This run uses the IHP SG13G2 PDK with a modified .lib file. The gates' delay, capacitance and power values were changed, so the results differ from those of the original IHP SG13G2. The other PDK files (.lef, .gds, wire RC) are unchanged.

[src/rtl/mux_scan_sel_if.sv]
// Bus bundle for mux_scan_sel: channel data and control in, selected word
// plus scan status out. The master side drives data/control; the selector
// is the slave.
interface mux_scan_sel_if #(
  parameter int WIDTH    = 1,
  parameter int CHANNELS = 8,
  parameter int SELW     = 3
);
  logic [CHANNELS*WIDTH-1:0] din;
  logic [SELW-1:0]           sel;
  logic                      ce_n;
  logic                      mode;
  logic                      start;
  logic [WIDTH-1:0]          q;
  logic [WIDTH-1:0]          q_n;
  logic                      valid;
  logic [SELW-1:0]           chan;
  logic                      busy;
  logic                      done;

  modport master (
    output din, sel, ce_n, mode, start,
    input  q, q_n, valid, chan, busy, done
  );

  modport slave (
    input  din, sel, ce_n, mode, start,
    output q, q_n, valid, chan, busy, done
  );
endinterface

[src/rtl/mux_scan_sel.sv]
// Registered CHANNELS:1 data selector with true/complement outputs and an
// auto-scan mode that snapshots all channels and streams them out one per
// enabled cycle, starting at a chosen channel and wrapping around.
module mux_scan_sel #(
  parameter int WIDTH    = 1,
  parameter int CHANNELS = 8,
  parameter int SELW     = 3
) (
  input  logic            clk,
  input  logic            reset,
  mux_scan_sel_if.slave   bus
);

  localparam int              NSLOT    = 1 << SELW;
  localparam int              CNTW     = $clog2(CHANNELS + 1);
  localparam logic [SELW:0]   CH_EXT   = (SELW + 1)'(CHANNELS);
  localparam logic [SELW-1:0] LAST_IDX = SELW'(CHANNELS - 1);
  localparam logic [CNTW-1:0] LAST_CNT = CNTW'(CHANNELS - 1);

  typedef enum logic {ST_IDLE, ST_SCAN} state_t;

  state_t                    state_q, state_d;
  logic [SELW-1:0]           idx_q, idx_d;
  logic [CNTW-1:0]           cnt_q, cnt_d;
  logic [CHANNELS*WIDTH-1:0] snap_q, snap_d;
  logic [WIDTH-1:0]          q_q, q_d;
  logic [WIDTH-1:0]          q_n_q, q_n_d;
  logic                      valid_q, valid_d;
  logic [SELW-1:0]           chan_q, chan_d;
  logic                      busy_q, busy_d;
  logic                      done_q, done_d;

  // Channel views of live and snapshot data, padded to a full power-of-two
  // table so any select value indexes a defined (zero) slot.
  logic [WIDTH-1:0] din_ch  [NSLOT];
  logic [WIDTH-1:0] snap_ch [NSLOT];

  for (genvar k = 0; k < NSLOT; k++) begin : g_slot
    if (k < CHANNELS) begin : g_used
      assign din_ch[k]  = bus.din[k*WIDTH +: WIDTH];
      assign snap_ch[k] = snap_q[k*WIDTH +: WIDTH];
    end else begin : g_unused
      assign din_ch[k]  = '0;
      assign snap_ch[k] = '0;
    end
  end

  logic sel_ok;
  assign sel_ok = ({1'b0, bus.sel} < CH_EXT);

  // Next-state and next-output decode for direct selection and scanning.
  always_comb begin
    // NOTE: every target gets a default up front so no path can infer a latch.
    state_d = state_q;
    idx_d   = idx_q;
    cnt_d   = cnt_q;
    snap_d  = snap_q;
    q_d     = q_q;
    chan_d  = chan_q;
    valid_d = 1'b0;
    busy_d  = busy_q;
    done_d  = 1'b0;

    case (state_q)
      ST_IDLE: begin
        busy_d = 1'b0;
        if (bus.mode && bus.start) begin
          // Accept a scan: freeze all channels and pick the start index.
          snap_d  = bus.din;
          idx_d   = sel_ok ? bus.sel : '0;
          chan_d  = sel_ok ? bus.sel : '0;
          cnt_d   = '0;
          busy_d  = 1'b1;
          q_d     = '0;
          state_d = ST_SCAN;
        end else begin
          chan_d = bus.sel;
          if (!bus.ce_n && sel_ok) begin
            q_d     = din_ch[bus.sel];
            valid_d = 1'b1;
          end else begin
            q_d = '0;
          end
        end
      end

      ST_SCAN: begin
        // A high ce_n pauses: q/chan/idx/count hold, valid drops.
        if (!bus.ce_n) begin
          q_d     = snap_ch[idx_q];
          chan_d  = idx_q;
          valid_d = 1'b1;
          cnt_d   = cnt_q + 1'b1;
          idx_d   = (idx_q == LAST_IDX) ? '0 : idx_q + 1'b1;
          if (cnt_q == LAST_CNT) begin
            // Final word goes out with done; busy falls on the next IDLE edge.
            done_d  = 1'b1;
            state_d = ST_IDLE;
          end
        end
      end

      default: state_d = ST_IDLE;
    endcase

    q_n_d = ~q_d;
  end

  // State and output registers with synchronous reset.
  always_ff @(posedge clk) begin
    // NOTE: sequential state uses non-blocking assignments so every flop
    // samples the pre-edge values regardless of statement order.
    if (reset) begin
      state_q <= ST_IDLE;
      idx_q   <= '0;
      cnt_q   <= '0;
      // NOTE: the snapshot is a plain register, cleared so a scan never
      // exposes stale data from before reset.
      snap_q  <= '0;
      q_q     <= '0;
      q_n_q   <= '1;
      valid_q <= 1'b0;
      chan_q  <= '0;
      busy_q  <= 1'b0;
      done_q  <= 1'b0;
    end else begin
      state_q <= state_d;
      idx_q   <= idx_d;
      cnt_q   <= cnt_d;
      snap_q  <= snap_d;
      q_q     <= q_d;
      q_n_q   <= q_n_d;
      valid_q <= valid_d;
      chan_q  <= chan_d;
      busy_q  <= busy_d;
      done_q  <= done_d;
    end
  end

  assign bus.q     = q_q;
  assign bus.q_n   = q_n_q;
  assign bus.valid = valid_q;
  assign bus.chan  = chan_q;
  assign bus.busy  = busy_q;
  assign bus.done  = done_q;

endmodule

[src/flat_wrapper.sv]
// flat-port wrapper written by rule: the top's interface ports become plain ports
module mux_scan_sel_flat 
#(
  parameter int WIDTH    = 1,
  parameter int CHANNELS = 8,
  parameter int SELW     = 3
)
  (clk, reset, bus_din, bus_sel, bus_ce_n, bus_mode, bus_start, bus_q, bus_q_n, bus_valid, bus_chan, bus_busy, bus_done);
  mux_scan_sel_if #(.WIDTH(WIDTH), .CHANNELS(CHANNELS), .SELW(SELW)) bus_i ();
  input  logic clk;
  input  logic reset;
  input wire logic [$bits(bus_i.din)-1:0] bus_din;
  input wire logic [$bits(bus_i.sel)-1:0] bus_sel;
  input wire logic [$bits(bus_i.ce_n)-1:0] bus_ce_n;
  input wire logic [$bits(bus_i.mode)-1:0] bus_mode;
  input wire logic [$bits(bus_i.start)-1:0] bus_start;
  output wire logic [$bits(bus_i.q)-1:0] bus_q;
  output wire logic [$bits(bus_i.q_n)-1:0] bus_q_n;
  output wire logic [$bits(bus_i.valid)-1:0] bus_valid;
  output wire logic [$bits(bus_i.chan)-1:0] bus_chan;
  output wire logic [$bits(bus_i.busy)-1:0] bus_busy;
  output wire logic [$bits(bus_i.done)-1:0] bus_done;
  assign bus_i.din = bus_din;
  assign bus_i.sel = bus_sel;
  assign bus_i.ce_n = bus_ce_n;
  assign bus_i.mode = bus_mode;
  assign bus_i.start = bus_start;
  assign bus_q = bus_i.q;
  assign bus_q_n = bus_i.q_n;
  assign bus_valid = bus_i.valid;
  assign bus_chan = bus_i.chan;
  assign bus_busy = bus_i.busy;
  assign bus_done = bus_i.done;
  mux_scan_sel #(.WIDTH(WIDTH), .CHANNELS(CHANNELS), .SELW(SELW)) u_core (.clk(clk), .reset(reset), .bus(bus_i));
endmodule
[config.mk]
export PLATFORM = ihp-sg13g2
export DESIGN_NAME = mux_scan_sel_flat
export DESIGN_NICKNAME = d
export VERILOG_FILES = /design/src/rtl/mux_scan_sel_if.sv /design/src/rtl/mux_scan_sel.sv /design/src/flat_wrapper.sv
export SDC_FILE = /design/constraint.sdc
export NUM_CORES = 1
export LEC_CHECK = 0
export BUFFER_PORTS_ARGS = -buffer_cell sg13g2_buf_2
export CORE_MARGIN = 20
export CORE_UTILIZATION = 30
export CTS_CLUSTER_SIZE = 7
export DETAILED_ROUTE_END_ITERATION = 7
export GPL_TIMING_DRIVEN = 1
export LIB_FILES = /design/modified/sg13g2_stdcell_typ_1p20V_25C.lib
export PLACE_DENSITY = 0.52
export RECOVER_POWER = 100
export SYNTH_ARGS = -nofsm -noshare
export SYNTH_HDL_FRONTEND = slang
export SYNTH_SLANG_ARGS = --single-unit
[constraint.sdc]
create_clock -name clk -period 3.65 [get_ports clk]
set_input_delay 1.095 -clock clk [delete_from_list [all_inputs] [get_ports clk]]
set_output_delay 1.095 -clock clk [all_outputs]
set_load 0.01 [all_outputs]
[ihp-sg13g2_excerpts/config.mk]
# Excerpt of ihp-sg13g2/config.mk
# The design's config.mk overrides what is set with ?=.
export DONT_USE_CELLS += \
sg13g2_lgcp_1 \
sg13g2_sighold \
sg13g2_slgcp_1 \
sg13g2_dfrbp_2
export MIN_ROUTING_LAYER    ?= Metal2
export MAX_ROUTING_LAYER    ?= Metal5
[ihp-sg13g2_excerpts/tech.lef]
# Excerpt of ihp-sg13g2/lef/sg13g2_tech.lef
LAYER Metal2
  TYPE ROUTING ;
  DIRECTION VERTICAL ;
  PITCH 0.48 ;
  WIDTH 0.20 ;
END Metal2
LAYER Metal3
  TYPE ROUTING ;
  DIRECTION HORIZONTAL ;
  PITCH 0.42 ;
  WIDTH 0.20 ;
END Metal3
LAYER Metal4
  TYPE ROUTING ;
  DIRECTION VERTICAL ;
  PITCH 0.48 ;
  WIDTH 0.20 ;
END Metal4
LAYER Metal5
  TYPE ROUTING ;
  DIRECTION HORIZONTAL ;
  PITCH 0.42 ;
  WIDTH 0.20 ;
END Metal5
# Excerpt of ihp-sg13g2/lef/sg13g2_stdcell.lef
SITE CoreSite
  CLASS CORE ;
  SIZE 0.48 BY 3.78 ;
END CoreSite
[ihp-sg13g2_excerpts/setRC.tcl]
# Excerpt of ihp-sg13g2/setRC.tcl
# Resistance in kohm and capacitance in pF, per um of wire. Final timing uses extracted values instead.
set_layer_rc -layer Metal2 -resistance 2.53519E-03 -capacitance 1.69121E-04
set_layer_rc -layer Metal3 -resistance 1.54329E-03 -capacitance 1.82832E-04
set_layer_rc -layer Metal4 -resistance 6.31424E-04 -capacitance 1.66454E-04
set_layer_rc -layer Metal5 -resistance 6.84051E-04 -capacitance 8.57431E-05
set_wire_rc -signal -resistance 2.07259E-03 -capacitance 1.73072E-04
set_wire_rc -clock -resistance 2.48603E-03 -capacitance 1.44812E-04
[ihp-sg13g2_excerpts/modified/cells.lib]
/* Modified .lib (not the original IHP SG13G2 values) */
/* Excerpt of the modified library that the flow read. It holds, for a selection of cell families,
   the type with the most total area after synthesis of the first run. Some cells of the worst setup
   path after layout of the first run are included. Delay tables are given for some arcs of that
   path, cut to the rows and columns near its slews and loads. Of an arc's conditions, only those
   that set its delay on the path are kept. Further tables are examples, with their first few index
   points only. Other cells, attributes and tables are omitted. */
/* /design/modified/sg13g2_stdcell_typ_1p20V_25C.lib (modified) */
library (sg13g2_stdcell_typ_1p20V_25C) {
  delay_model : table_lookup;
  capacitive_load_unit (1,pf);
  leakage_power_unit : "1pW";
  time_unit : "1ns";
  voltage_unit : "1V";
  input_threshold_pct_fall : 50;
  input_threshold_pct_rise : 50;
  nom_voltage : 1.2;
  output_threshold_pct_fall : 50;
  output_threshold_pct_rise : 50;
  slew_lower_threshold_pct_fall : 20;
  slew_lower_threshold_pct_rise : 20;
  slew_upper_threshold_pct_fall : 80;
  slew_upper_threshold_pct_rise : 80;
  power_lut_template (POWER_7x7ds1) {
    variable_1 : input_transition_time;
    variable_2 : total_output_net_capacitance;
  }
  lu_table_template (TIMING_DELAY_7x7ds1) {
    variable_1 : input_net_transition;
    variable_2 : total_output_net_capacitance;
  }
  power_lut_template (passive_POWER_7x1ds1) {
    variable_1 : input_transition_time;
  }
  cell (sg13g2_a21oi_1) {
    area : 9.072;
    cell_leakage_power : 140.807;
    pin (Y) {
      direction : "output";
      function : "!((A1*A2)+B1)";
      max_capacitance : 0.3;
      internal_power () {
        related_pin : "B1";
        rise_power (POWER_7x7ds1) {
          index_1 ("0.0186, 0.0966");
          index_2 ("0.001, 0.0234");
          values ( \
            "0.0024914, 0.00298849", \
            "0.00242536, 0.00271201" \
          );
        }
      }
    }
    pin (A1) {
      direction : "input";
      capacitance : 0.00355643;
    }
    pin (A2) {
      direction : "input";
      capacitance : 0.0035984;
    }
    pin (B1) {
      direction : "input";
      capacitance : 0.00339638;
    }
  }
  cell (sg13g2_a221oi_1) {
    area : 14.5152;
    pin (Y) {
      direction : "output";
      function : "!((A1*A2)+(B1*B2)+C1)";
      max_capacitance : 0.3;
      timing () {
        related_pin : "B1";
        timing_sense : negative_unate;
        timing_type : combinational;
        when : "(A1 * !A2 * B2 * !C1)";
        cell_rise (TIMING_DELAY_7x7ds1) {
          index_1 ("0.0186, 0.0966");
          index_2 ("0.001, 0.0234, 0.039");
          values ( \
            "0.0944812, 0.29327, 0.429449", \
            "0.120884, 0.32269, 0.459461" \
          );
        }
      }
    }
    pin (A1) {
      direction : "input";
      capacitance : 0.00350053;
    }
    pin (A2) {
      direction : "input";
      capacitance : 0.00354291;
    }
    pin (B1) {
      direction : "input";
      capacitance : 0.00345095;
    }
    pin (B2) {
      direction : "input";
      capacitance : 0.0035643;
    }
    pin (C1) {
      direction : "input";
      capacitance : 0.00336996;
    }
  }
  cell (sg13g2_and2_1) {
    area : 9.072;
    cell_leakage_power : 144.491;
    pin (X) {
      direction : "output";
      function : "(A*B)";
      max_capacitance : 0.3;
      timing () {
        related_pin : "A";
        timing_sense : positive_unate;
        timing_type : combinational;
        cell_rise (TIMING_DELAY_7x7ds1) {
          index_1 ("0.0186, 0.0966");
          index_2 ("0.001, 0.0234, 0.039");
          values ( \
            "0.0722643, 0.147239, 0.194876", \
            "0.107351, 0.183387, 0.23094" \
          );
        }
      }
    }
    pin (A) {
      direction : "input";
      capacitance : 0.00277139;
    }
    pin (B) {
      direction : "input";
      capacitance : 0.00276437;
    }
  }
  cell (sg13g2_buf_1) {
    area : 7.2576;
    pin (X) {
      direction : "output";
      function : "A";
      max_capacitance : 0.3;
      timing () {
        related_pin : "A";
        timing_sense : positive_unate;
        timing_type : combinational;
        cell_fall (TIMING_DELAY_7x7ds1) {
          index_1 ("0.174, 0.3294, 0.6408, 1.263");
          index_2 ("0.001, 0.0234, 0.039");
          values ( \
            "0.182378, 0.282793, 0.343443", \
            "0.229614, 0.336639, 0.397125", \
            "0.291799, 0.410481, 0.471027", \
            "0.367288, 0.506729, 0.569476" \
          );
        }
      }
    }
    pin (A) {
      direction : "input";
      capacitance : 0.00196915;
    }
  }
  cell (sg13g2_buf_16) {
    area : 45.36;
    cell_leakage_power : 900.504;
    pin (X) {
      direction : "output";
      function : "A";
      max_capacitance : 4.8;
    }
    pin (A) {
      direction : "input";
      capacitance : 0.0148334;
    }
  }
  cell (sg13g2_dfrbpq_1) {
    area : 48.9888;
    cell_leakage_power : 525.831;
    pin (Q) {
      direction : "output";
      function : "IQ";
      max_capacitance : 0.3;
      timing () {
        related_pin : "CLK";
        timing_sense : non_unate;
        timing_type : rising_edge;
        cell_rise (TIMING_DELAY_7x7ds1) {
          index_1 ("0.0186, 0.0966, 0.174");
          index_2 ("0.001, 0.0234, 0.039");
          values ( \
            "0.24541, 0.347843, 0.415849", \
            "0.304396, 0.407732, 0.47592", \
            "0.344697, 0.447843, 0.516013" \
          );
        }
      }
    }
    pin (CLK) {
      direction : "input";
      capacitance : 0.00240962;
      internal_power () {
        rise_power (passive_POWER_7x1ds1) {
          index_1 ("0.0186, 0.0966, 0.174");
          values ( \
            "0.0102735, 0.00991427, 0.00993882" \
          );
        }
      }
    }
    pin (D) {
      direction : "input";
      capacitance : 0.00123507;
    }
    pin (RESET_B) {
      direction : "input";
      capacitance : 0.00442539;
    }
    ff (IQ,IQN) {
      clear : "RESET_B'";
      clocked_on : "CLK";
      next_state : "D";
    }
  }
  cell (sg13g2_inv_1) {
    area : 5.4432;
    cell_leakage_power : 78.754;
    pin (Y) {
      direction : "output";
      function : "!(A)";
      max_capacitance : 0.3;
      timing () {
        related_pin : "A";
        timing_sense : negative_unate;
        timing_type : combinational;
        cell_rise (TIMING_DELAY_7x7ds1) {
          index_1 ("0.0186, 0.0966, 0.174");
          index_2 ("0.001, 0.0234");
          values ( \
            "0.0285849, 0.118007", \
            "0.0553684, 0.177057", \
            "0.0687484, 0.223832" \
          );
        }
      }
    }
    pin (A) {
      direction : "input";
      capacitance : 0.00349829;
    }
  }
  cell (sg13g2_mux2_2) {
    area : 19.9584;
    pin (X) {
      direction : "output";
      function : "(!S*A0)+(S*A1)";
      max_capacitance : 0.6;
      timing () {
        related_pin : "S";
        timing_sense : positive_unate;
        timing_type : combinational;
        when : "(!A0 * A1)";
        cell_fall (TIMING_DELAY_7x7ds1) {
          index_1 ("0.174, 0.3294, 0.6408");
          index_2 ("0.001, 0.0468");
          values ( \
            "0.258975, 0.370674", \
            "0.313124, 0.429502", \
            "0.393985, 0.519534" \
          );
        }
      }
    }
    pin (A0) {
      direction : "input";
      capacitance : 0.00255031;
    }
    pin (A1) {
      direction : "input";
      capacitance : 0.00264525;
    }
    pin (S) {
      direction : "input";
      capacitance : 0.00463881;
    }
  }
  cell (sg13g2_mux4_1) {
    area : 38.1024;
    cell_leakage_power : 399.879;
    pin (X) {
      direction : "output";
      function : "(A0*(!S0*!S1))+(A1*(S0*!S1))+(A2*(!S0*S1))+(A3*(S0*S1))";
      max_capacitance : 0.3;
    }
    pin (A0) {
      direction : "input";
      capacitance : 0.00255981;
    }
    pin (A1) {
      direction : "input";
      capacitance : 0.00253896;
    }
    pin (A2) {
      direction : "input";
      capacitance : 0.00255857;
    }
    pin (A3) {
      direction : "input";
      capacitance : 0.00261539;
    }
    pin (S0) {
      direction : "input";
      capacitance : 0.00758888;
    }
    pin (S1) {
      direction : "input";
      capacitance : 0.00461661;
    }
  }
  cell (sg13g2_nand2_1) {
    area : 7.2576;
    cell_leakage_power : 68.2463;
    pin (Y) {
      direction : "output";
      function : "!(A*B)";
      max_capacitance : 0.3;
      internal_power () {
        related_pin : "B";
        rise_power (POWER_7x7ds1) {
          index_1 ("0.0186, 0.0966");
          index_2 ("0.001, 0.0234, 0.039");
          values ( \
            "0.00214833, 0.00231082, 0.00228364", \
            "0.00198032, 0.00216089, 0.00216662" \
          );
        }
      }
    }
    pin (A) {
      direction : "input";
      capacitance : 0.00349198;
    }
    pin (B) {
      direction : "input";
      capacitance : 0.00360353;
    }
  }
  cell (sg13g2_nand3b_1) {
    area : 12.7008;
    pin (Y) {
      direction : "output";
      function : "!(!A_N*B*C)";
      max_capacitance : 0.3;
      timing () {
        related_pin : "C";
        timing_sense : negative_unate;
        timing_type : combinational;
        cell_fall (TIMING_DELAY_7x7ds1) {
          index_1 ("0.0966, 0.174, 0.3294");
          index_2 ("0.001, 0.0234, 0.039");
          values ( \
            "0.11931, 0.317731, 0.448932", \
            "0.142702, 0.354239, 0.487148", \
            "0.175353, 0.417025, 0.55748" \
          );
        }
      }
    }
    pin (A_N) {
      direction : "input";
      capacitance : 0.0026893;
    }
    pin (B) {
      direction : "input";
      capacitance : 0.00359744;
    }
    pin (C) {
      direction : "input";
      capacitance : 0.00361771;
    }
  }
  cell (sg13g2_nor2_1) {
    area : 7.2576;
    cell_leakage_power : 92.0451;
    pin (Y) {
      direction : "output";
      function : "!(A+B)";
      max_capacitance : 0.3;
      timing () {
        related_pin : "B";
        timing_sense : negative_unate;
        timing_type : combinational;
        cell_fall (TIMING_DELAY_7x7ds1) {
          index_1 ("0.0186, 0.0966, 0.174");
          index_2 ("0.001, 0.0234");
          values ( \
            "0.0217193, 0.0730032", \
            "0.0427645, 0.118583", \
            "0.0539982, 0.152615" \
          );
        }
      }
    }
    pin (A) {
      direction : "input";
      capacitance : 0.00389207;
    }
    pin (B) {
      direction : "input";
      capacitance : 0.0037364;
    }
  }
  cell (sg13g2_o21ai_1) {
    area : 9.072;
    cell_leakage_power : 117.775;
    pin (Y) {
      direction : "output";
      function : "!((A1+A2)*B1)";
      max_capacitance : 0.3;
      timing () {
        related_pin : "A1";
        timing_sense : negative_unate;
        timing_type : combinational;
        cell_rise (TIMING_DELAY_7x7ds1) {
          index_1 ("0.0186, 0.0966");
          index_2 ("0.001, 0.0234");
          values ( \
            "0.107615, 0.360039", \
            "0.153511, 0.412212" \
          );
        }
      }
    }
    pin (A1) {
      direction : "input";
      capacitance : 0.00343898;
    }
    pin (A2) {
      direction : "input";
      capacitance : 0.00340741;
    }
    pin (B1) {
      direction : "input";
      capacitance : 0.00327382;
    }
  }
  cell (sg13g2_or3_1) {
    area : 12.7008;
    cell_leakage_power : 101.196;
    pin (X) {
      direction : "output";
      function : "(A+B+C)";
      max_capacitance : 0.3;
      timing () {
        related_pin : "A";
        timing_sense : positive_unate;
        timing_type : combinational;
        cell_rise (TIMING_DELAY_7x7ds1) {
          index_1 ("0.0186, 0.0966");
          index_2 ("0.001, 0.0234, 0.039");
          values ( \
            "0.0936068, 0.191686, 0.255065", \
            "0.152891, 0.251542, 0.314863" \
          );
        }
      }
    }
    pin (A) {
      direction : "input";
      capacitance : 0.00332061;
    }
    pin (B) {
      direction : "input";
      capacitance : 0.00323537;
    }
    pin (C) {
      direction : "input";
      capacitance : 0.00307594;
    }
  }
  cell (sg13g2_tiehi) {
    area : 7.2576;
    cell_leakage_power : 74.9053;
    pin (L_HI) {
      direction : "output";
      function : "1";
    }
  }
  cell (sg13g2_xnor2_1) {
    area : 14.5152;
    cell_leakage_power : 118.808;
    pin (Y) {
      direction : "output";
      function : "!(A^B)";
      max_capacitance : 0.3;
      timing () {
        related_pin : "A";
        timing_sense : non_unate;
        timing_type : combinational;
        cell_rise (TIMING_DELAY_7x7ds1) {
          index_1 ("0.0186, 0.0966, 0.174");
          index_2 ("0.001, 0.0234, 0.039");
          values ( \
            "0.0538521, 0.184551, 0.273584", \
            "0.0811184, 0.216397, 0.30579", \
            "0.0980567, 0.243903, 0.334069" \
          );
        }
      }
    }
    pin (A) {
      direction : "input";
      capacitance : 0.0069148;
    }
    pin (B) {
      direction : "input";
      capacitance : 0.00625862;
    }
  }
}
(results with the modified .lib)
[Yosys cells after proc, flatten, opt, wreduce, memory -nomap -nowiden]
Index checks and enable logic that the tools add are counted.
Cells by class
  $add $sub $neg: 2
  $mul: 0
  divide/modulo/power cells: 0
  order comparisons: 2
  eq/ne operators: 4
  shift-type cells: 0
  muxes and demuxes: 27
  bitwise gates (word level): 4
  reduce and logical (&&, ||, !) cells: 4
Operator list (count)
  1-bit 2-to-1 mux: 13
  3-bit 2-to-1 mux: 4
  3-bit one-hot mux with 2 select lines: 2
  4-bit >= comparator (second input constant): 2
  4-bit 2-to-1 mux: 2
  3-bit inverter with 4-bit output: 2
  4-bit one-hot mux with 2 select lines: 1
  1-bit binary-select mux with 3-bit select: 2
  1-bit one-hot mux with 2 select lines: 3
  4-bit by 1-bit adder with 4-bit output (second input constant): 1
  4-bit by 3-bit equality test with 1-bit output (second input constant): 1
  2-bit AND reduction: 2
  3-bit by 1-bit adder with 3-bit output (second input constant): 1
  3-bit equality test (second input constant): 1
  3-bit OR reduction: 1
  2-bit by 1-bit != test with 1-bit output (second input constant): 1
  2-bit != test (second input constant): 1
  1-bit inverter: 2
  1-bit logical AND: 1
Storage, ports and cells
  bits in registers: 24
  latch bits: 0
  bits in writable memories: 0
  memory bits (read-only): 0
  output and inout port bits: 8
  logic and storage cells: 53
  memories: 0

[Longest topological paths before layout]
Gate-level depths: netlist of the first run.
  depth after elaboration: 8
  depth in mapped cells: 6
  mapped depth without buffers: 4

[Worst setup path before layout of the first run]
Ideal clock, no wire load.
  kind: input to register
  start: input port bus_start
  end: register u_core.idx_q[0]
  setup time: 205 ps
  arrival: 1817 ps
  data required time: 3445 ps
  path slack: 1628 ps
  stages on the path: 5
  cells stage by stage: nand3b_1 buf_2 mux2_2 a221oi_1 nor2_1
Between the ends
  longest elaborated chain between the ends: 3
Ends and longest elaborated chain
  start: declaration: line flat_wrapper.sv:16  | input wire logic [$bits(bus_i.start)-1:0] bus_start;
  1-bit logical AND: line mux_scan_sel.sv:67  | if (bus.mode && bus.start) begin
  2-bit by 1-bit != test with 1-bit output (no line)
  2-bit AND reduction (no line)
  end signal: assignment: line mux_scan_sel.sv:128  | idx_q <= idx_d;
  end: declaration: line mux_scan_sel.sv:23  | logic [SELW-1:0] idx_q, idx_d;
No other way between the ends.
A chain may end at the register's enable or synchronous reset.

[Worst setup path after layout of the first run]
Same ends and word-level chain as after synthesis.

[Use of the excerpt's cells after synthesis of the first run]
Cells by type
  dfrbpq_1: count 24, area 1175.7 um2
  a21oi_1: count 20, area 181.4 um2
  nand2_1: count 24, area 174.2 um2
  mux4_1: count 4, area 152.4 um2
  nor2_1: count 13, area 94.3 um2
  o21ai_1: count 7, area 63.5 um2
  buf_16: count 1, area 45.4 um2
  and2_1: count 4, area 36.3 um2
  nand3b_1: count 2, area 25.4 um2
  buf_1: count 3, area 21.8 um2
  inv_1: count 4, area 21.8 um2
  mux2_2: count 1, area 20.0 um2
  a221oi_1: count 1, area 14.5 um2
  xnor2_1: count 1, area 14.5 um2
  or3_1: count 1, area 12.7 um2
  tiehi: count 1, area 7.3 um2
  types not in the excerpt (11): count 26, area 284.9 um2
  all cells: count 137, area 2346.0 um2

[Slew, load and delay along the final worst setup path of the first run]
Extracted parasitics: loads include the wires, and delays are computed at the effective capacitance, not at the whole load.
Launch
  kind: input to register
  input arrival: 1.0950 ns
Arcs
  buf_1: timing arc A to X, edges rise to rise, wire delay to the input 0.0000 ns, input transition 0.0001 ns, fanout 3, load capacitance 0.0130 pF, cell delay 0.1326 ns
  nand3b_1: timing arc C to Y, edges rise to fall, wire delay to the input 0.0001 ns, input transition 0.1042 ns, fanout 7, load capacitance 0.0292 pF, cell delay 0.3698 ns
  buf_1: timing arc A to X, edges fall to fall, wire delay to the input 0.0005 ns, input transition 0.3621 ns, fanout 8, load capacitance 0.0382 pF, cell delay 0.4016 ns
  mux2_2: timing arc S to X, edges fall to fall, wire delay to the input 0.0002 ns, input transition 0.2179 ns, fanout 1, load capacitance 0.0043 pF, cell delay 0.2824 ns
  a221oi_1: timing arc B1 to Y, edges fall to rise, wire delay to the input 0.0000 ns, input transition 0.0652 ns, fanout 1, load capacitance 0.0067 pF, cell delay 0.1614 ns
  nor2_1: timing arc B to Y, edges rise to fall, wire delay to the input 0.0001 ns, input transition 0.1546 ns, fanout 1, load capacitance 0.0016 pF, cell delay 0.0537 ns
End of the path
  arrival: 2.4975 ns
  data required time: 3.8243 ns
  path slack: 1.3267 ns

(results with the modified .lib)
==> results of run 1 <==
-- state kept, by name, indices dropped and copies added, names as in the netlist --
register	cells
u_core.snap_q	8
u_core.cnt_q	4
u_core.bus.chan	3
u_core.idx_q	3
u_core.bus.busy	1
u_core.bus.done	1
u_core.bus.q	1
u_core.bus.q_n	1
u_core.bus.valid	1
u_core.state_q	1
-- worst paths after layout --
check,from,to,slack (ns),cells after the start
setup / recovery,bus_start,u_core.idx_q[0],1.33,6
hold / removal,u_core.snap_q[4],u_core.snap_q[4],0.47,2
hold reg to reg,u_core.snap_q[4],u_core.snap_q[4],0.47,2
setup reg to reg,u_core.state_q,u_core.idx_q[0],1.80,5
-- placed cells by master, fill, tap and decap left out --
| cell | n |
|---|---|
| mux4_1 | 4 |
| buf_2 | 12 |
| nand2_1 | 24 |
| dfrbpq_1 | 24 |
| nor2_1 | 13 |
| nor3_1 | 6 |
| xnor2_1 | 1 |
| nand3b_1 | 2 |
| inv_2 | 1 |
| nand2b_1 | 2 |
| or2_1 | 1 |
| buf_1 | 19 |
| mux2_1 | 3 |
| mux2_2 | 1 |
| tiehi | 24 |
| and2_1 | 4 |
| and3_1 | 2 |
| nor2b_1 | 3 |
| or3_1 | 1 |
| a21oi_1 | 20 |
| o21ai_1 | 7 |
| a221oi_1 | 1 |
| inv_1 | 4 |
| nand3_1 | 2 |
| buf_4 | 5 |
-- cell families after synthesis --
logic type      Yosys count  share of synthesized area (%)
compound gates           28                           11.1
mux                       8                           9.67
buf+inv                  15                           6.88
xor+xnor                  1                          0.619
other cells               1                          0.309
flops                    24                           50.1
simple gates             60                           21.3
-- critical path: stages --
cell	delay, ns
buf_1	0.13
nand3b_1	0.37
buf_1	0.40
mux2_2	0.28
a221oi_1	0.16
nor2_1	0.05
-- stage by stage --
stage / utilization, % / power, mW
floorplan: - / 0.392
global placement: 36.2 / 0.405
detailed placement: 36.2 / 0.406
CTS: 37.2 / 0.485
global route: 36.9 / 0.499
finish: 36.9 / 0.480
-- cell type report --
cell class	count	area, um2
fillers	497	4610
flip-flops and latches	24	1180
multi-input cells	97	996
repair buffers	31	247
tie cells	24	174
clock buffers	5	72.6
inverters	5	29.0
-- layer usage --
layer | vias to the layer above | track usage, % | share of wire (%)
Metal2 | 460 | 8.23 | 51
Metal5 | - | 0 | 0
Metal3 | 10 | 6.22 | 48
Metal1 | 559 | - | -
Metal4 | 0 | 0 | 1.1
-- where the power goes --
group	total, mW	internal [mW]	switching [mW]
Sequential	0.347	0.340	0.00683
Clock	0.0828	0.0326	0.0499
Combinational	0.0509	0.0227	0.0282
Total	0.480	0.395	0.0848
==> run metrics, run 1 <==
run status finished clean; final setup fails 0; post-DR wirelength/cell 22.0 um; Worst Setup Start Kind primary input; Cell variety after synth 27; Hold Vio Cnt, Final 0; final cell count without fillers 186; share of the synthesized area in the top cell type 50.1%; Post-Syn Area 2350 um2; Worst EP required 3.82 ns; placed cells 181; Die ar. 16,500 um2; DRT Metal2 WL 2080 um; Core Rows 22; final instance area 2690 um2; Die X 128 um; wirelength, routed 4090 um; largest cells by area after synthesis dfrbpq_1 (50%), a21oi_1 (7.7%), nand2_1 (7.4%), mux4_1 (6.5%), nor2_1 (4.0%); drt pass-1 iters 4; Final Critical Period 2.32 ns; Fin Clk Skew 0.00377 ns; vias post-DR 1,029; maximum vdd ir drop 1480 uV; CP arrival 2.50 ns; CP Capture Type register; register area share after synthesis 50.1%; Net count, final 204; share of cells above drive strength 1 10.2%; chip height 128 um; RSZ-0062 raised after global routing false; worst hold path type reg -> reg; dominant synthesized flop cell dfrbpq_1; Slew Limit Headroom 85.4%; GR Overflow Total 0; Post-CTS Resized 0; mean area per synthesized cell 17.1 um2; DRC 0; CTS tree done; Post-synth top cells dfrbpq_1 (24), nand2_1 (24), a21oi_1 (20); Mapped Cells 137; Clock Latency Late Sink 0.35 ns; Setup TNS 0 ns; total I/O pin count 24; initial antenna violation count 0; Port-buffer cells 23; Final ANT Viol Nets 0; worst slew pin tran 0.366 ns; tapcell count 0; routability cong. 0.520; crit path kind in -> reg; hold_ws 0.474 ns; CTS sink count 24; first-pass GRT wire length 6370 um; placed inst area 2650 um2; Leak 366 nW; max cap viols 0; Metal3 routed WL 1960 um; Initial DRC Count 48; vias in the first global route 1,100; Fmax 430 MHz; Core Footprint 7300 um2; # hold bufs at CTS 0; PnR worst setup slack 1.33 ns; CTS Root Cell buf_4; Num CTS Buffers 5; Yosys top cell by area dfrbpq_1; Max Fanout on Critical Path 8; period utilization 63.7%; dpl hpwl 3300 um; Power Dens Cells 178 nW/um2; YS warnings 1; Metal4 routed WL 45 um; post-CTS setup buffers 0; Area Growth Syn to Fin 14.8%; pin count of the biggest net entering global routing 9; Reg clk slew, reported paths 0.07 ns; via density per instance 5.53; CTS max path bufs 2; All-Layer GR Usage 3.56%; fin. max-slew vios 0; Yosys reg bits 24; H-tree levels 2; antenna fix cells 0; max-fanout violation count 0; Initial Utilization 32.1%; placement-stage worst setup slack 1.01 ns
Power figures use the tool's default switching activity.
==> run 2: changes to the inputs <==
PLACE_DENSITY = 0.54   (was 0.52)
clock period = 1.85 ns   (was 3.65 ns; I/O delays follow)
(results with the modified .lib)
==> run metrics, run 2 (synthesized netlist as in run 1, its figures left out) <==
Die X 128 um; post-CTS setup buffers 0; Power Dens Cells 346 nW/um2; antenna fix cells 0; Endpoint, Worst Hold u_core.bus.chan[2]; Max Fanout on Critical Path 5; max-fanout violation count 0; Hold Vio Cnt, Final 0; DRC 0; Core Footprint 7300 um2; Num CTS Buffers 5; worst hold path type in -> reg; most frequent cells in the layout nand2_1 (24), dfrbpq_1 (24), tiehi (24); final core occ 37.5%; chip height 128 um; period utilization 85.1%; RR Startpoint u_core.state_q; final instance area 2740 um2; CTS tree done; Initial Utilization 32.1%; Worst Setup Start Kind register; routability cong. 0.495; CTS max path bufs 2; RSZ-0062 raised after global routing false; Final ANT Viol Nets 0; CTS sink count 24; Psw 0.166 mW; H-tree levels 2; fin. max-slew vios 0; Setup TNS 0 ns; total I/O pin count 24; Final Critical Period 1.57 ns; Core Rows 22; Slew Limit Headroom 86.2%; Fin Clk Skew 0.00684 ns; GR Overflow Total 0; first-pass GRT wire length 6420 um; drt pass-1 iters 4; vias in the first global route 1,055; placed cells 186; run status finished clean; wirelength, routed 4050 um; Post-CTS Resized 0; CTS Root Cell buf_4; P_int 0.781 mW; vias post-DR 1,032; share of cells above drive strength 1 11.5%; Clock Latency Late Sink 0.35 ns; final setup fails 0; Leak 364 nW; pin count of the biggest net entering global routing 9; crit path kind reg -> reg; Fmax 635 MHz; Die ar. 16,500 um2; post-DR wirelength/cell 21.2 um; clock share of power 17.0%; Net count, final 209; Seq pwr share 71.9%; number of flip-flops in the largest register 8; maximum vdd ir drop 2860 uV; initial antenna violation count 0; Reg clk slew, reported paths 0.07 ns; worst slew pin tran 0.345 ns; worst hold start bus_sel[2]; Initial DRC Count 41; max cap viols 0; Gate power share 11.0%; # hold bufs at CTS 0; CP Capture Type register; Worst EP required 2.02 ns; Sw Share 17.5%; WHS Path Cells 3; All-Layer GR Usage 3.67%; Reg with most FFs u_core.snap_q; via density per instance 5.40; reg2reg setup slack 0.28 ns; tapcell count 0; dpl hpwl 3340 um; top flop regs u_core.snap_q: 8 flops, u_core.cnt_q: 4 flops; placed inst area 2690 um2; Port-buffer cells 23; R2R cell count 5; final cell count without fillers 191; RR Endpoint u_core.idx_q[1]; CP arrival 1.74 ns; Area Growth Syn to Fin 16.6%
[run 2: cell types whose count changed in the layout (fill, tap and decap cells not counted), sizes merged]
cell,change
buf,+5
[run 2: power by group through the flow]
| stage | Clock (mW) | Sequential, mW | Combinational, mW |
|---|---|---|---|
| 4_1_cts | 0.171 | 0.682 | 0.107 |
| 5_1_grt | 0.187 | 0.682 | 0.117 |
| 3_3_place_gp | 0 | 0.695 | 0.106 |
| 6_report | 0.161 | 0.682 | 0.105 |
| 2_1_floorplan | 0 | 0.693 | 0.0803 |
| 3_5_place_dp | 0 | 0.696 | 0.106 |
[run 2: critical path, cell delays in order (launching register included)]
cell and delay (ns):
dfrbpq_1 0.36, nand3b_1 0.32, buf_1 0.30, and2_1 0.16, o21ai_1 0.18, a21oi_1 0.09
[run 2: layout make-up]
cell class	instances	area [um2]
Multi-Input combinational cell	97	996
Clock buffer	5	72.6
Timing Repair Buffer	36	290
Inverter	5	27.2
Fill cell	490	4570
Tie cell	24	174
Sequential cell	24	1180
[run 2: per-layer routing]
| metal | vias up | track usage (%) | wire [um] |
|---|---|---|---|
| Metal3 | 10 | 6.04 | 1940 |
| Metal5 | - | 0 | 0 |
| Metal2 | 450 | 8.98 | 2030 |
| Metal4 | 0 | 0 | 68 |
| Metal1 | 572 | - | - |
[run 2: how the worst max path moves through the flow]
stage,startpoint,endpoint,slack (ns),depth (start not counted)
floorplan,bus_start,u_core.idx_q[0],0.37,5
global placement,bus_start,u_core.idx_q[1],0.09,6
detailed placement,bus_start,u_core.idx_q[1],0.04,6
CTS,u_core.state_q,u_core.idx_q[1],0.29,5
global route,u_core.state_q,u_core.snap_q[1],0.10,5
finish,u_core.state_q,u_core.idx_q[1],0.28,5
[run 2: per-stage QoR]
stage	setup WS (ns)	hold slack, ns	power, mW
6_report	0.275	0.462	0.948
5_1_grt	0.103	0.440	0.986
4_1_cts	0.287	0.447	0.960
3_5_place_dp	0.0416	0.440	0.802
3_3_place_gp	0.0872	0.435	0.801
2_1_floorplan	0.368	0.419	0.773
==> run 3: changes to the inputs <==
ABC_AREA = 1   (was default)
REMOVE_ABC_BUFFERS = 1   (was default)
(results with the modified .lib)
==> run metrics, run 3 <==
run status finished clean; Post-CTS Resized 0; Global Route Metal3 Usage 5.89%; WP buf/inv 2; Core Rows 22; most used routing layer Metal2; largest cells by area after synthesis dfrbpq_1 (50%), nor2_1 (13%), a21oi_1 (9.2%), nor3_1 (6.1%), inv_1 (5.1%); Leak 365 nW; most common cell in the netlist nor2_1; crit path kind reg -> reg; worst hold path type in -> reg; Setup TNS 0 ns; first-pass GRT wire length 6990 um; Slowest-stage cell, CP buf_1; share of the synthesized area in the top cell type 49.7%; worst slew pin tran 0.334 ns; max cap viols 0; Core Footprint 7340 um2; chip height 129 um; dpl hpwl 3530 um; Fin Clk Skew 0.00990 ns; Final Critical Period 1.59 ns; Max Fanout on Critical Path 8; Endpoint, Worst Hold u_core.bus.valid; Area Growth Syn to Fin 14.3%; Post-synth top cells nor2_1 (41), a21oi_1 (24), dfrbpq_1 (24); Net count, final 235; Die ar. 16,600 um2; fin. max-slew vios 0; final setup fails 0; YS warnings 1; Clock Latency Late Sink 0.35 ns; Num CTS Buffers 5; RR Endpoint u_core.snap_q[3]; antenna fix cells 0; period utilization 86.0%; CP arrival 1.74 ns; CP Capture Type register; top flop regs u_core.snap_q: 8 flops, u_core.cnt_q: 4 flops; Metal4 routed WL 80 um; share of cells above drive strength 1 10.1%; number of flip-flops in the largest register 8; register area share after synthesis 49.7%; worst hold start bus_ce_n; CTS sink count 24; GR Util Metal4 0%; commonest non-fill, non-tap cell in the layout nor2_1; Worst Setup Start Kind register; via density per instance 5.16; post-DR wirelength/cell 19.7 um; maximum vdd ir drop 2510 uV; Initial DRC Count 60; Mapped Cells 166; max-fanout violation count 0; Final ANT Viol Nets 0; WHS Path Cells 2; vias in the first global route 1,187; pin count of the biggest net entering global routing 9; tapcell count 0; post-CTS setup buffers 0; area of the multi-input gates 898 um2; CTS max path bufs 2; Power Dens Cells 353 nW/um2; GR Overflow Total 0; wirelength, routed 4280 um; Initial Utilization 32.2%; most frequent cells in the layout nor2_1 (42), a21oi_1 (24), dfrbpq_1 (24), tiehi (24), inv_1 (23); final instance area 2710 um2; RSZ-0062 raised after global routing false; mean area per synthesized cell 14.3 um2; Yosys reg bits 24; Reg clk slew, reported paths 0.07 ns; Crit path max-delay family buffers and inverters; Post-Syn Area 2370 um2; Worst path max stage delay 0.39 ns; H-tree levels 2; reg2reg setup slack 0.26 ns; RR Startpoint u_core.state_q; Metal3 routed WL 1850 um; Filler cells 519; All-Layer GR Usage 3.92%; DRC 0; Slew Limit Headroom 86.7%; Fmax 628 MHz; sequential cell area 1180 um2; routability cong. 0.468; Die X 129 um; total I/O pin count 24; vias post-DR 1,119; DRT Metal2 WL 2350 um; Critical Path, Cell by Cell inv_1 > and3_1 > buf_1 > nor2_1 > nor3_1; # hold bufs at CTS 0; placed inst area 2670 um2; dominant synthesized flop cell dfrbpq_1; Worst EP required 2.00 ns; Port-buffer cells 23; drt pass-1 iters 4; Yosys top cell by area dfrbpq_1; Reg with most FFs u_core.snap_q; CTS tree done; Hold Vio Cnt, Final 0; CTS Root Cell buf_4; Cell variety after synth 22; Metal2 Track Usage GR 10.3%; R2R cell count 5; initial antenna violation count 0
==> run 3: cell types whose count changed in the layout (fill, tap and decap cells not counted), moves of 3 or more <==
cell,change
nand2_1,-8
mux2_1,-3
nor3_1,+10
and2_1,-4
nor2_1,+29
buf_1,-5
mux4_1,-4
inv_1,+18
a21oi_1,+4
o21ai_1,-5
==> run 3: worst reg2reg max path: stages (launching register included) <==
cell and delay, ns:
dfrbpq_1 0.36, inv_1 0.17, and3_1 0.26, buf_1 0.39, nor2_1 0.10, nor3_1 0.11
==> run 3: worst max-delay path by stage <==
stage / startpoint / endpoint / slack, ns / depth (start not counted)
global route: u_core.state_q / u_core.snap_q[7] / 0.10 / 5
detailed placement: bus_ce_n / u_core.cnt_q[3] / 0.19 / 9
global placement: bus_ce_n / u_core.bus.q_n / 0.22 / 9
floorplan: bus_ce_n / u_core.cnt_q[3] / 0.42 / 8
finish: u_core.state_q / u_core.snap_q[3] / 0.26 / 5
CTS: u_core.state_q / u_core.idx_q[2] / 0.27 / 5
==> run 3: logic make-up (layout without fill, tap and decap cells) <==
logic type      count (synthesis)  after routing  synth area share (%)
other cells                     1             24                 0.307
simple gates                   81             81                  27.0
compound gates                 28             28                  11.2
flops                          24             24                  49.7
buf+inv                        32             60                  11.8
==> run 3: metrics by stage <==
stage          total power, mW  cells  hold WS (ns)  utilization (%)  setup slack (ns)
6_report                 0.954    217         0.397             36.9             0.259
3_5_place_dp             0.809    212         0.415             36.3             0.193
3_3_place_gp             0.810    212         0.420             36.3             0.220
5_1_grt                  0.996    217         0.376             36.9             0.103
4_1_cts                  0.964    217         0.390             37.3             0.273
2_1_floorplan            0.765    183         0.389                -             0.421
==> run 3: routing by layer <==
| metal | up-vias | share of wire, % |
|---|---|---|
| Metal5 | - | 0 |
| Metal4 | 0 | 1.9 |
| Metal3 | 17 | 43 |
| Metal2 | 479 | 55 |
| Metal1 | 623 | - |
==> run 3: power breakdown <==
| part | switching [mW] | total (mW) | internal [mW] |
|---|---|---|---|
| Sequential | 0.0149 | 0.692 | 0.677 |
| Combinational | 0.0686 | 0.0988 | 0.0302 |
| Clock | 0.0988 | 0.163 | 0.0642 |
| Total | 0.182 | 0.954 | 0.772 |
==> run 3: layout make-up <==
cell class | count | share of cell area, %
Clock buffer | 5 | 2.68
Multi-Input combinational cell | 109 | 33.2
Tie cell | 24 | 6.43
Sequential cell | 24 | 43.4
Inverter | 26 | 5.56
Timing Repair Buffer | 29 | 8.71
